**src/rtl/jackpot_pkg.sv**
```systemverilog
// jackpot_pkg: state encoding, LED patterns and helpers shared by the jackpot round controller
package jackpot_pkg;

    typedef enum logic [2:0] {
        ST_IDLE = 3'd0,
        ST_SPIN = 3'd1,
        ST_HIT  = 3'd2,
        ST_MISS = 3'd3,
        ST_OVER = 3'd4
    } state_e;

    localparam logic [3:0] LED_OFF   = 4'b0000;
    localparam logic [3:0] LED_ALL   = 4'b1111;
    localparam logic [3:0] LED_FIRST = 4'b0001;
    localparam logic [3:0] LED_LAST  = 4'b1000;
    localparam logic [3:0] OVER_A    = 4'b1010;
    localparam logic [3:0] OVER_B    = 4'b0101;

    localparam logic [1:0] MAX_LEVEL = 2'd3;

    // One position further along the ring; LED_LAST wraps back to LED_FIRST.
    function automatic logic [3:0] rotl(input logic [3:0] v);
        return {v[2:0], v[3]};
    endfunction

endpackage

```
**src/rtl/jackpot_tick_gen.sv**
```systemverilog
// jackpot_tick_gen: step prescaler, period TICK_DIV >> level, held at zero while clr is high
module jackpot_tick_gen #(
    parameter int TICK_DIV = 50000000
) (
    input  logic       clk,
    input  logic       rst,
    input  logic       clr,
    input  logic [1:0] level,
    output logic       step
);

    localparam int CW = $clog2(TICK_DIV);

    logic [CW-1:0] cnt_q, cnt_d, last;

    assign last  = CW'((TICK_DIV >> level) - 1);
    assign step  = (cnt_q == last);
    assign cnt_d = (clr || step) ? '0 : cnt_q + CW'(1);

    // Free-running divider; restarts from zero on every controller state change.
    always_ff @(posedge clk) begin
        if (rst) cnt_q <= '0;
        else     cnt_q <= cnt_d;
    end

endmodule

```
**src/rtl/jackpot_round_ctrl.sv**
```systemverilog
// jackpot_round_ctrl: rotating-LED jackpot game sequencer (optional macro JACKPOT_SPEEDUP_EN: hits raise the step rate)
module jackpot_round_ctrl
    import jackpot_pkg::*;
#(
    parameter int TICK_DIV   = 50000000,
    parameter int SHOW_STEPS = 4,
    parameter int LIVES      = 3,
    parameter int SCORE_W    = 8
) (
    input  logic               clk,
    input  logic               rst,
    input  logic               start,
    input  logic [3:0]         switch,
    output logic [3:0]         led,
    output logic [SCORE_W-1:0] score,
    output logic [1:0]         lives,
    output logic               game_over,
    output logic               step
);

    localparam int SHOW_W = (SHOW_STEPS > 1) ? $clog2(SHOW_STEPS) : 1;

    state_e             state_q, state_d;
    logic [3:0]         led_q, led_d;
    logic [SCORE_W-1:0] score_q, score_d;
    logic [1:0]         lives_q, lives_d;
    logic [SHOW_W-1:0]  show_q, show_d;
    logic               game_over_q, step_q, start_q;
    logic [3:0]         sw_meta_q, sw_s_q, sw_d_q;
    logic [3:0]         press;
    logic               tick, clr, restart, show_done;
    logic [1:0]         level;

`ifdef JACKPOT_SPEEDUP_EN
    logic [1:0] level_q, level_d;
    assign level = level_q;
`else
    assign level = 2'd0;
`endif

    assign press     = sw_s_q & ~sw_d_q;
    assign restart   = start && (state_q == ST_IDLE || (state_q == ST_OVER && !start_q));
    assign show_done = (show_q == SHOW_W'(SHOW_STEPS - 1));
    assign clr       = (state_d != state_q) || (state_q == ST_IDLE);

    jackpot_tick_gen #(.TICK_DIV(TICK_DIV)) u_tick (
        .clk   (clk),
        .rst   (rst),
        .clr   (clr),
        .level (level),
        .step  (tick)
    );

    // Next-state and next-output decision; a press in SPIN wins over a step in the same cycle.
    always_comb begin
        state_d = state_q;
        led_d   = led_q;
        score_d = score_q;
        lives_d = lives_q;
        show_d  = show_q;
`ifdef JACKPOT_SPEEDUP_EN
        level_d = level_q;
`endif
        if (restart) begin
            state_d = ST_SPIN;
            led_d   = LED_FIRST;
            score_d = '0;
            lives_d = 2'(LIVES);
`ifdef JACKPOT_SPEEDUP_EN
            level_d = 2'd0;
`endif
        end else begin
            case (state_q)
                ST_SPIN: begin
                    if (press != 4'b0000) begin
                        show_d = '0;
                        if (press == led_q) begin
                            state_d = ST_HIT;
                            led_d   = LED_ALL;
                            score_d = (&score_q) ? score_q : score_q + SCORE_W'(1);
`ifdef JACKPOT_SPEEDUP_EN
                            level_d = (level_q == MAX_LEVEL) ? level_q : level_q + 2'd1;
`endif
                        end else begin
                            state_d = ST_MISS;
                            led_d   = LED_OFF;
                            lives_d = lives_q - 2'd1;
                        end
                    end else if (tick) begin
                        led_d = rotl(led_q);
                    end
                end
                ST_HIT, ST_MISS: begin
                    if (tick && show_done) begin
                        state_d = (state_q == ST_MISS && lives_q == 2'd0) ? ST_OVER : ST_SPIN;
                        led_d   = (state_q == ST_MISS && lives_q == 2'd0) ? OVER_A : LED_FIRST;
                    end else if (tick) begin
                        show_d = show_q + SHOW_W'(1);
                    end
                end
                ST_OVER: led_d = tick ? ((led_q == OVER_A) ? OVER_B : OVER_A) : led_q;
                default: led_d = LED_OFF;
            endcase
        end
    end

    // Registered FSM state, game outputs, start history and switch synchronizer/edge flops.
    always_ff @(posedge clk) begin
        if (rst) begin
            state_q     <= ST_IDLE;
            led_q       <= LED_OFF;
            score_q     <= '0;
            lives_q     <= 2'(LIVES);
            show_q      <= '0;
            game_over_q <= 1'b0;
            step_q      <= 1'b0;
            start_q     <= 1'b0;
            sw_meta_q   <= 4'b0000;
            sw_s_q      <= 4'b0000;
            sw_d_q      <= 4'b0000;
`ifdef JACKPOT_SPEEDUP_EN
            level_q     <= 2'd0;
`endif
        end else begin
            state_q     <= state_d;
            led_q       <= led_d;
            score_q     <= score_d;
            lives_q     <= lives_d;
            show_q      <= show_d;
            game_over_q <= (state_d == ST_OVER);
            step_q      <= tick;
            start_q     <= start;
            sw_meta_q   <= switch;
            sw_s_q      <= sw_meta_q;
            sw_d_q      <= sw_s_q;
`ifdef JACKPOT_SPEEDUP_EN
            level_q     <= level_d;
`endif
        end
    end

    assign led       = led_q;
    assign score     = score_q;
    assign lives     = lives_q;
    assign game_over = game_over_q;
    assign step      = step_q;

endmodule

```
**config.mk**
```make
export PLATFORM = ihp-sg13g2
export DESIGN_NAME = jackpot_round_ctrl
export DESIGN_NICKNAME = d
export VERILOG_FILES = /design/src/rtl/jackpot_pkg.sv /design/src/rtl/jackpot_tick_gen.sv /design/src/rtl/jackpot_round_ctrl.sv
export SDC_FILE = /design/constraint.sdc
export NUM_CORES = 1
export LEC_CHECK = 0
export BUFFER_PORTS_ARGS = -buffer_cell sg13g2_buf_2
export CORE_MARGIN = 20
export CORE_UTILIZATION = 35
export DETAILED_ROUTE_END_ITERATION = 8
export GPL_TIMING_DRIVEN = 0
export PLACE_DENSITY = 0.53
export SYNTH_ARGS = -nofsm -noshare
export SYNTH_HDL_FRONTEND = slang
export SYNTH_SLANG_ARGS = --single-unit
```
**constraint.sdc**
```tcl
create_clock -name clk -period 1.8 [get_ports clk]
set_input_delay 0.36 -clock clk [delete_from_list [all_inputs] [get_ports clk]]
set_output_delay 0.36 -clock clk [all_outputs]
set_load 0.1 [all_outputs]
```
# Yosys cells after proc, flatten, opt, wreduce, memory -nomap -nowiden
# Cells that the tools add are included.
classes:
  add_sub_neg: 4
  n_eq_ne: 19
  n_mux: 19
  bitwise: 5
  reduce_logical: 21
op_table:
  columns: ["operator", "count"]
  rows:
  - ["$mux W4", 7]
  - ["$add A26 B1 Y26 const B", 1]
  - ["$eq A26 B26 Y1 const B", 1]
  - ["$mux W3", 4]
  - ["$pmux W4 S3", 1]
  - ["$ne A2 B2 Y1 const B", 5]
  - ["$ne A3 B3 Y1 const B", 3]
  - ["$reduce_and A3 Y1", 3]
  - ["$add A8 B1 Y8 const B", 1]
  - ["$reduce_and A8 Y1", 1]
  - ["$eq A3 B2 Y1 const B", 2]
  - ["$eq A3 B3 Y1 const B", 2]
  - ["$mux W2", 3]
  - ["$pmux W3 S2", 1]
  - ["$reduce_or A2 Y1", 3]
  - ["$reduce_and A5 Y1", 1]
  - ["$and A4 B4 Y4", 1]
  - ["$eq A4 B4 Y1", 1]
  - ["$eq A4 B4 Y1 const B", 1]
  - ["$logic_and A1 B1 Y1", 4]
  - ["$ne A4 B4 Y1 const B", 1]
  - ["$not A4 Y4", 1]
  - ["$pmux W2 S2", 1]
  - ["$reduce_and A4 Y1", 1]
  - ["other kinds (13)", 18]
word_totals:
  register_bits: 60
  out_inout_bits: 16
  word_cells: 81

# Longest topological paths before layout
# Gate-level depths: netlist (run 1).
logic_depth:
  word_depth: 11
  depth_mapped: 7

# Cells and area by module
# From an unflattened synthesis (run 1), not the netlist that was laid out.
hier_totals:
  hier_cells: 354
  hier_area_um2: 5947.4
modules_own_cells:
  columns: ["mod", "instances", "cells_per_inst", "area_each_um2", "seq_area_each_um2"]
  rows:
  - ["jackpot_round_ctrl", 1, 189, 3249.5, 1665.6]
  - ["jackpot_tick_gen", 1, 165, 2697.9, 1273.7]

# Worst setup path after synthesis (run 1)
# Ideal clock, no wire load.
synth_timing:
  path_kind: "reg-to-reg"
  startpoint: "reg led_q[1], in the netlist led[1]"
  endpoint: "reg game_over_q, in the netlist game_over"
  setup_ns: 0.139
  t_arrival_ns: 1.279
  t_required_ns: 1.661
  setup_slack_ns: 0.382
  stages_incl_launch_ff: 7
  path_cell_list: "dfrbpq_1 -> xnor2_1 -> nand4_1 -> buf_1 -> o21ai_1 -> nand3_1 -> nor4_1"
synth_between:
  elab_chain_cells: 6
synth_rtl:
  columns: ["item", "line_no", "rtl"]
  rows:
  - ["start: declaration", "jackpot_round_ctrl.sv:24", "logic [3:0] led_q, led_d;"]
  - ["start signal: assignment", "jackpot_round_ctrl.sv:126", "led_q <= led_d;"]
  - ["$eq A4 B4 Y1", "jackpot_round_ctrl.sv:77", "if (press == led_q) begin"]
  - ["$mux W1", "jackpot_round_ctrl.sv:77", null]
  - ["$mux W3", "jackpot_round_ctrl.sv:75", "if (press != 4'b0000) begin"]
  - ["$pmux W3 S2", "jackpot_round_ctrl.sv:73", "case (state_q)"]
  - ["$mux W3", "jackpot_round_ctrl.sv:64", "if (restart) begin"]
  - ["$eq A3 B3 Y1", "jackpot_round_ctrl.sv:130", "game_over_q <= (state_d == ST_OVER);"]
  - ["end signal: assignment", "jackpot_round_ctrl.sv:130", null]
  - ["end: declaration", "jackpot_round_ctrl.sv:28", "logic game_over_q, step_q, start_q;"]
# Every way passes these cells.
# A chain may end at the register's enable or synchronous reset.

# Final worst setup path (run 1)
layout_timing:
  startpoint: "reg u_tick.cnt_q[0]"
  endpoint: "reg u_tick.cnt_q[25]"
layout_between:
  elab_chain_cells: 9
  elab_cells_between_ends: 10
layout_rtl:
  columns: ["item", "line_no", "rtl"]
  rows:
  - ["start: declaration", "jackpot_tick_gen.sv:14", "logic [CW-1:0] cnt_q, cnt_d, last;"]
  - ["start signal: assignment", "jackpot_tick_gen.sv:23", "else cnt_q <= cnt_d;"]
  - ["$eq A26 B26 Y1", "jackpot_tick_gen.sv:17", "assign step = (cnt_q == last);"]
  - ["$logic_and A1 B1 Y1", "jackpot_round_ctrl.sv:94", "if (tick && show_done) begin"]
  - ["$mux W3", "jackpot_round_ctrl.sv:94", null]
  - ["$pmux W3 S2", "jackpot_round_ctrl.sv:73", null]
  - ["$mux W3", "jackpot_round_ctrl.sv:64", null]
  - ["$ne A3 B3 Y1", "jackpot_round_ctrl.sv:44", "assign clr = (state_d != state_q) || (state_q == ST_IDLE);"]
  - ["$logic_or A1 B1 Y1", "jackpot_round_ctrl.sv:44", null]
  - ["$logic_or A1 B1 Y1", "jackpot_tick_gen.sv:18", "assign cnt_d = (clr || step) ? '0 : cnt_q + CW'(1);"]
  - ["$reduce_or A2 Y1 (no source line)", null, null]
# Several ways; a longest one is shown, not always the timed one.

==> results by group, run 1 <==
Placed design
  • IO buf count: 22
  • GPL Wtd Cong: between 0.4 and 0.5
  • Placed cell count: 400
  • Detail Placement HPWL: just under 6 mm
  • Dpl ws: ~19 ps
  • Area post-placement: roughly 6000 µm²

CTS
  • Deepest clock path buffer count: 2
  • Clock Sinks: 60
  • Root buffer cell: buf_4
  • Cts hold-fix bufs: 0
  • Clock transition at path regs: around 30 ps
  • Cts bufs inserted: 17
  • CTS H-tree depth: 4
  • CTS tree: done
  • Clock Latency Late Sink: around 330 ps

Floorplanning
  • Core footprint: about 15000 µm²
  • Die footprint: ~27000 µm²
  • Initial Util: a little over a third
  • # Taps: 0
  • Ports: 23
  • Site row count: 32
  • Die Y: roughly 160 µm
  • Die W: between 150 and 200 µm

Pwr
  • P per Cell Area: approximately 480 nW/µm²
  • Leak: approximately 550 nW
  • Psw: roughly 550 µW
  • Peak supply drop: about 0.0052 V
  • Net Sw Frac: between 10% and 20%
  • Comb pwr share: roughly 6.7%
  • Seq pwr share: about 59%
  • Internal cell power: between 2 and 3 mW
  • Clock network fraction of total power: approximately a third

Global route
  • Antenna violations before repair: 0
  • Largest net degree at the start of global routing: 17
  • GRT Overall Usage: 4.55%
  • Number of global-route vias before repair: ~2300
  • Grt total ovfl: 0
  • First-pass GRT wire length: 13.7 mm

Run status
  • Status: finished, violations left
  • Failing checks: fanout limit

Layout
  • Layout Utilization: a little over two fifths
  • Layout area overhead: 21.0%
  • Share of layout cells above drive strength 1: between 10% and 20%
  • Final #Nets: ~430
  • Filler instances: between 900 and 1000
  • Fin cells: around 420
  • Ant. Diodes: 0
  • Final instance area: about 6500 µm²

Setup path
  • R2R depth: 6
  • Reg2reg start: u_tick.cnt_q[0]
  • Crit path launch type: register
  • Crit path DAT: ~1800 ps
  • Critical Path Sink Type: register
  • WS Path Type: register to register
  • CP max FO: 7
  • Req. time, crit path: between 2000 and 2500 ps
  • R2R Setup Slk: about 220 ps
  • FF-to-FF End: u_tick.cnt_q[25]

Timing
  • Setup-failing EPs final: 0
  • Rel. slew slack: ~86%
  • Fin. max-slew vios: 0
  • Fmax achieved: roughly 0.63 GHz
  • Final WS setup: ~220 ps
  • Unrepaired setup endpoints after global routing: no
  • Final Hold Violating Endpoints: 0
  • Worst Tran Pin Value: 349 ps
  • Period utilisation layout: between 80% and 90%
  • TNS Setup: 0 ps
  • Pins over their fanout limit: 1
  • Setup Skew: between 5 and 6 ps
  • Period minus WS final: ~1600 ps

Synthesis
  • Post-Syn Instances: a little over 300
  • Ys flop type: dfrbpq_1
  • Netlist cell types: 28
  • Post-Synthesis Cell Area: approximately 5400 µm²
  • Post-synthesis sequential area ratio: a little over half
  • Average cell area after synthesis: roughly 17 µm²
  • Ys Warns: 1
  • Yosys reg bits: 60

Drt
  • DRT antenna net count: 0
  • Starting DRT DRC Count: a little over 50
  • DR pass1 iterations: 4
  • DRC violations left: 0
  • Via count: roughly 2200
  • Via density: approximately 5.2
  • Drt total wl: between 8 and 9 mm
  • Detailed-route wire length per cell: roughly 19 µm

Worst hold path
  • Hold/Removal Path Class: primary input to register
  • Hold depth: 2
  • Hold Crit Start: switch[2]
  • WHS Endpoint: sw_meta_q[2]

Flow run
  • Max Cap Violations: 0
-- power by group through the flow --
stage	registers, mW	logic [mW]	clock network [mW]
2_1_floorplan	1.91	0.118	0
3_3_place_gp	1.87	0.202	0
3_5_place_dp	1.87	0.210	0
4_1_cts	1.85	0.211	1.10
5_1_grt	1.86	0.233	1.16
6_report	1.86	0.210	1.06
-- stage by stage --
step | hold WS, ps | power [mW]
3_5_place_dp | 249 | 2.08
6_report | 179 | 3.13
3_3_place_gp | 248 | 2.07
5_1_grt | 146 | 3.25
2_1_floorplan | 246 | 2.03
4_1_cts | 161 | 3.16
-- what timing repair did --
item | CTS | global route
gates resized for setup | 0 | 1
endpoints found under the setup margin | 0 | 16
setup buffers | 0 | 2
-- worst max path at each step --
stage | start | endpoint | slack [ps] | cells after the start
5_1_grt | u_tick.cnt_q[0] | u_tick.cnt_q[25] | 10 | 6
4_1_cts | u_tick.cnt_q[0] | u_tick.cnt_q[7] | 10 | 8
3_3_place_gp | u_tick.cnt_q[0] | u_tick.cnt_q[4] | 150 | 7
6_report | u_tick.cnt_q[0] | u_tick.cnt_q[25] | 220 | 6
3_5_place_dp | u_tick.cnt_q[0] | u_tick.cnt_q[7] | 20 | 8
2_1_floorplan | led[1] | game_over | 380 | 6
-- synth_stat cells (11+ instances only) --
cell type  count  area share [%]
a21oi_1       13             2.2
dfrbpq_1      60              55
nand2_1       20             2.7
nand3_1       19             3.2
nand4_1       13             2.6
nor2_1        47             6.4
nor2b_1       23             3.9
nor3_1        13             2.2
o21ai_1       11             1.9
xnor2_1       17             4.6
xor2_1        19             5.2
-- worst max-delay path, stage by stage, from the launching register on --
cell and delay, ps:
dfrbpq_1 240, and4_2 220, nand4_1 250, nor4_2 370
nand4_1 200, xor2_1 140, nor2_2 50
-- cell families after synthesis --
group / Yosys count / share of synthesized area, %
simple gates: 167 / 27.9
flops: 60 / 54.9
xor+xnor: 36 / 9.76
compound gates: 29 / 5.15
buf+inv: 18 / 2.20
other cells: 1 / 0.136
-- per-layer routing --
layer	wire [µm]	up-vias	track usage (%)
Metal5	0	-	0
Metal4	73	0	0
Metal3	3590	16	7.42
Metal2	4370	943	11.2
Metal1	-	1257	-
-- cell usage in the layout, fill, tap and decap left out, drive strengths merged, types with 3 or more instances in the layout --
master   n
nor2    48
a22oi    3
dfrbpq  60
nor4     4
inv     14
buf     57
nor2b   23
tiehi   60
a21oi   13
nand2   20
nand3   19
nand4   13
nor3    13
xor2    19
and2    10
nand2b   4
or4      3
and4     4
o21ai   11
xnor2   17
-- state kept, by name (all words and copies together) (netlist names) --
| signal | flops |
|---|---|
| show_q | 2 |
| step | 1 |
| state_q | 3 |
| game_over | 1 |
| start_q | 1 |
| lives | 2 |
| u_tick.cnt_q | 26 |
| score | 8 |
| sw_s_q | 4 |
| sw_d_q | 4 |
| sw_meta_q | 4 |
| led | 4 |
-- cell type report --
class | count | area (µm²) | area share, %
repair buffers | 32 | 279 | 4.31
flip-flops and latches | 60 | 2940 | 45.4
inverters | 10 | 54.4 | 0.840
plain buffers | 8 | 63.5 | 0.980
multi-input cells | 232 | 2290 | 35.4
tie cells | 60 | 435 | 6.72
clock buffers | 17 | 392 | 6.05
clock inverters | 4 | 21.8 | 0.336
Note: power is estimated with default switching activity, not from simulation.
==> run 2: changes to the inputs <==
BUFFER_PORTS_ARGS = -buffer_cell sg13g2_buf_1   (was -buffer_cell sg13g2_buf_2)
==> run 2 against run 1 <==
  * The flow still finishes with violations (fanout limit)
  * Worst hold slack worse by 1.6 ps
  * Final area shrank 0.90%
  * First-iteration DRC count grew 65%
  * Sequential cell count is the same
  * Sequential power about the same
  * Clock power about the same
  * Worst setup slack worse by 9.1 ps
  * Combinational power barely moved
  * Via count fell by 1.4%
  * Critical endpoint is now u_tick.cnt_q[7]
==> results by group, run 2 (same netlist as run 1, synthesis figures left out) <==
Global route
  • GRT Overall Usage: 4.40%
  • First-pass GRT wire length: roughly 13 mm
  • Number of global-route vias before repair: ~2300
  • Antenna violations before repair: 0
  • Largest net degree at the start of global routing: 17
  • Grt total ovfl: 0

Timing
  • Period utilisation layout: roughly nine tenths
  • Setup-failing EPs final: 0
  • Final WS setup: approximately 210 ps
  • Worst Tran Pin Value: about 430 ps
  • Fin. max-slew vios: 0
  • Unrepaired setup endpoints after global routing: no
  • Final Hold Violating Endpoints: 0
  • Pins over their fanout limit: 1
  • TNS Setup: 0 ps
  • Fmax achieved: 0.629 GHz
  • Rel. slew slack: 82.9%
  • Setup Skew: ~6.2 ps
  • Period minus WS final: around 1600 ps

CTS
  • Cts hold-fix bufs: 0
  • Resized Gates After CTS: 0
  • Deepest clock path buffer count: 2
  • Cts bufs inserted: 17
  • CTS tree: done
  • Clock Latency Late Sink: ~330 ps
  • CTS H-tree depth: 4
  • Root buffer cell: buf_4
  • Clock Sinks: 60
  • Clock transition at path regs: 30 ps

Layout
  • Filler instances: 924
  • Share of layout cells above drive strength 1: between 5 and 6%
  • Register area: about 3000 µm²
  • Layout area overhead: 19.9%
  • Footprint of the multi-input gates: between 2000 and 2500 µm²
  • Max reg flops: 26
  • Most flops, register: u_tick.cnt_q
  • Ant. Diodes: 0
  • Commonest cells after routing, fill and taps aside: 60 x dfrbpq_1, 60 x tiehi, 47 x nor2_1, 36 x buf_1, 23 x nor2b_1
  • Final #Nets: 427

Drt
  • Detailed-route wire length per cell: ~19 µm
  • Via count: around 2200
  • DRT antenna net count: 0
  • Via density: about 5.2
  • DRC violations left: 0
  • Drt total wl: about 8 mm
  • Starting DRT DRC Count: 84
  • DR pass1 iterations: 4

Worst hold path
  • Hold/Removal Path Class: primary input to register
  • Hold Crit Start: switch[1]

Floorplanning
  • Ports: 23
  • Die Y: 164 µm
  • Core footprint: roughly 15000 µm²
  • Site row count: 32
  • # Taps: 0
  • Initial Util: between 30 and 40%
  • Die W: ~160 µm
  • Die footprint: ~27000 µm²

Placed design
  • Dpl ws: slightly below 7 ps
  • IO buf count: 22
  • Detail Placement HPWL: about 5.9 mm
  • GPL Wtd Cong: 0.471

Setup path
  • WP buf/inv: 3
  • CP max FO: 8
  • Crit. Startpoint: u_tick.cnt_q[0]
  • Critical Path Max Stage Delay: 270 ps
  • Req. time, crit path: 2000 ps
  • CP cell instances: nand4_1 > nor2_1 > nand3_1 > nand4_1 > buf_2 > buf_2 > buf_1 > nor2_1
  • Crit path launch type: register
  • Crit path DAT: roughly 1800 ps
  • Reg2reg start: u_tick.cnt_q[0]
  • Delay-heaviest family, CP: simple AND/OR/NAND/NOR gates
  • Critical Path Sink Type: register
  • WS Path Type: register to register
  • Worst path slowest cell: nor2_1

Flow run
  • Max Cap Violations: 0

Pwr
  • P per Cell Area: 485 nW/µm²
  • Leak: between 500 and 600 nW
  • Peak supply drop: 0.00972 V

Run status
  • Failing checks: fanout limit
  • Status: finished, violations left
[run 2: layout make-up]
cell class,instances,area share [%]
repair buffers,31,3.50
flip-flops and latches,60,45.8
tie cells,60,6.78
plain buffers,8,0.989
multi-input cells,232,35.7
clock inverters,4,0.339
clock buffers,17,6.10
inverters,10,0.848
[run 2: final timing paths]
path                                   endpoint  slack, ps  cells after the start
worst min register to register        sw_s_q[0]        260                      1
worst max-delay path            u_tick.cnt_q[7]        210                      8
worst max register to register  u_tick.cnt_q[7]        210                      8
worst min-delay path               sw_meta_q[1]        180                      2
[run 2: routing by layer]
layer / global-route usage, % / vias up / routed length, µm
Metal2: 10.6 / 919 / 4380
Metal5: 0 / - / 0
Metal3: 7.36 / 8 / 3600
Metal4: 0 / 0 / 48
Metal1: - / 1258 / -
[run 2: report_power, final]
group	switching (mW)	internal (mW)	total, mW
clock network	0.381	0.674	1.06
logic	0.144	0.0630	0.207
registers	0.0198	1.84	1.86
total	0.544	2.57	3.12
[run 2: timing repair]
action,CTS,global route
setup endpoints to repair,4,0
hold endpoints to repair,0,0
setup buffers,1,0
[run 2: per-stage QoR]
stage	instance area [µm²]	total power, mW	hold slack [ps]	std cells	util (%)
2_1_floorplan	5780	2.03	246	370	-
3_3_place_gp	5940	2.07	247	392	39.8
3_5_place_dp	6000	2.08	253	400	40.2
4_1_cts	6420	3.15	158	422	43.0
5_1_grt	6420	3.24	146	422	43.0
6_report	6420	3.12	177	422	43.0
==> run 3: changes to the inputs <==
clock period = 1.99 ns   (was 1.8 ns; I/O delays follow)
==> run 3 against run 2 <==
  * The flow still finishes with violations (fanout limit)
  * Via count decreased by 0.82%
  * Sequential cell count unchanged
  * Sequential power decreased by 9.7%
  * Critical path depth unchanged
  * Cell count decreased by 0.24%
  * Global-route usage about the same
  * Clock power decreased by 10%
  * Core utilization about the same
  * Final area decreased by 0.11%
  * Total power decreased by 9.6%
  * Wire length decreased by 0.41%
  * Register-to-register slack improved by 30 ps
  * Largest cell class unchanged
==> results by group, run 3 (same netlist as run 1, synthesis figures left out) <==
Run status
  • Status: finished, violations left
  • Failing checks: fanout limit

Drt
  • Via density: slightly above 5
  • Starting DRT DRC Count: 64
  • Metal4 wire len: approximately 54 µm
  • Routed Metal3 length: around 3.6 mm
  • Via count: approximately 2200
  • DRT antenna net count: 0
  • Drt total wl: roughly 8 mm
  • DRC violations left: 0
  • DR pass1 iterations: 4
  • Detailed-route wire length per cell: ~19 µm
  • Metal2 wire length: about 4.4 mm

Timing
  • TNS Setup: 0 ps
  • Unrepaired setup endpoints after global routing: no
  • Worst hold margin: 216 ps
  • Rel. slew slack: 82.9%
  • Pins over their fanout limit: 1
  • Fmax achieved: roughly 0.57 GHz
  • Setup Skew: ~6.3 ps
  • Final Hold Violating Endpoints: 0
  • Period utilisation layout: 88.0%
  • Fin. max-slew vios: 0
  • Worst Tran Pin Value: ~430 ps
  • Setup-failing EPs final: 0
  • Period minus WS final: 1750 ps

Floorplanning
  • Site row count: 32
  • # Taps: 0
  • Core footprint: roughly 15000 µm²
  • Die footprint: between 20000 and 30000 µm²
  • Die Y: 164 µm
  • Die W: 164 µm
  • Ports: 23
  • Initial Util: around 36%

Setup path
  • FF-to-FF End: u_tick.cnt_q[7]
  • R2R Setup Slk: roughly 240 ps
  • Crit path DAT: 1950 ps
  • Crit path launch type: register
  • R2R depth: 8
  • Req. time, crit path: about 2200 ps
  • WS Path Type: register to register
  • CP max FO: 8
  • Reg2reg start: u_tick.cnt_q[0]
  • Critical Path Sink Type: register

Pwr
  • P per Cell Area: 440 nW/µm²
  • Total power: about 2.8 mW
  • Peak supply drop: approximately 0.0088 V
  • Leak: 552 nW

CTS
  • Cts hold-fix bufs: 0
  • Cts bufs inserted: 17
  • Clock transition at path regs: around 30 ps
  • CTS tree: done
  • Clock Latency Late Sink: about 330 ps
  • Setup bufs post-CTS: 0
  • Root buffer cell: buf_4
  • CTS H-tree depth: 4
  • Resized Gates After CTS: 0
  • Deepest clock path buffer count: 2
  • Clock Sinks: 60

Worst hold path
  • Hold depth: 2
  • WHS Endpoint: sw_meta_q[1]
  • Hold Crit Start: switch[1]
  • Hold/Removal Path Class: primary input to register

Placed design
  • GPL Wtd Cong: around 0.47
  • Detail Placement HPWL: between 5 and 6 mm
  • IO buf count: 22

Global route
  • Grt total ovfl: 0
  • Largest net degree at the start of global routing: 17
  • Antenna violations before repair: 0
  • GRT Overall Usage: roughly 4.4%
  • First-pass GRT wire length: about 13 mm
  • Number of global-route vias before repair: roughly 2300

Layout
  • Footprint of the multi-input gates: roughly 2300 µm²
  • Commonest cells after routing, fill and taps aside: 60 x dfrbpq_1, 60 x tiehi, 47 x nor2_1, 35 x buf_1, 23 x nor2b_1
  • Ant. Diodes: 0
  • Register area: about 2900 µm²
  • Filler instances: about 900
  • Layout area overhead: 19.8%
  • Max reg flops: 26
  • Share of layout cells above drive strength 1: roughly 5.5%
  • Final #Nets: 426
  • Most flops, register: u_tick.cnt_q

Flow run
  • Max Cap Violations: 0
-- run 3: cell count changes in the layout (fill, tap and decap cells not counted), sizes merged --
cell | previous run | this run
buf | 56 | 55
-- run 3: worst max path at each step --
stage | slack (ps) | to | from
floorplan | 570 | game_over | led[1]
global placement | 340 | u_tick.cnt_q[4] | u_tick.cnt_q[0]
detailed placement | 200 | u_tick.cnt_q[8] | u_tick.cnt_q[0]
CTS | 190 | u_tick.cnt_q[8] | u_tick.cnt_q[0]
global route | 60 | u_tick.cnt_q[21] | u_tick.cnt_q[0]
finish | 240 | u_tick.cnt_q[7] | u_tick.cnt_q[0]
-- run 3: layout make-up --
cell class | count | share of cell area, %
Sequential cell | 60 | 45.8
Multi-Input combinational cell | 232 | 35.7
Tie cell | 60 | 6.79
Clock buffer | 17 | 6.11
Timing Repair Buffer | 30 | 3.39
Buffer | 8 | 0.990
Inverter | 10 | 0.849
Clock inverter | 4 | 0.339
-- run 3: worst max-delay path, cell delays in order (launching register included) --
cell and delay (ps):
dfrbpq_1 240, nand4_1 160, nor2_1 270, nand3_1 320, nand4_1 140, buf_2 150, buf_2 110, buf_1 170
nor2_1 70
-- run 3: stage by stage --
stage          util [%]  setup WS, ps  instances  area, µm²
2_1_floorplan         -           572        370       5780
3_3_place_gp       39.8           336        392       5940
3_5_place_dp       40.2           197        400       6000
4_1_cts            43.0           185        421       6410
5_1_grt            43.0          62.0        421       6410
6_report           43.0           239        421       6410
-- run 3: routing by layer --
layer	track usage (%)	vias up	part of all wire, %
Metal2	10.5	903	54
Metal4	0	0	0.68
Metal3	7.33	8	45
Metal5	0	-	0
Metal1	-	1256	-
-- run 3: report_power, final --
group          internal, mW  switching (mW)  total [mW]
clock                 0.610           0.344       0.954
sequential             1.66          0.0180        1.68
combinational        0.0570           0.130       0.187
total                  2.33           0.492        2.82
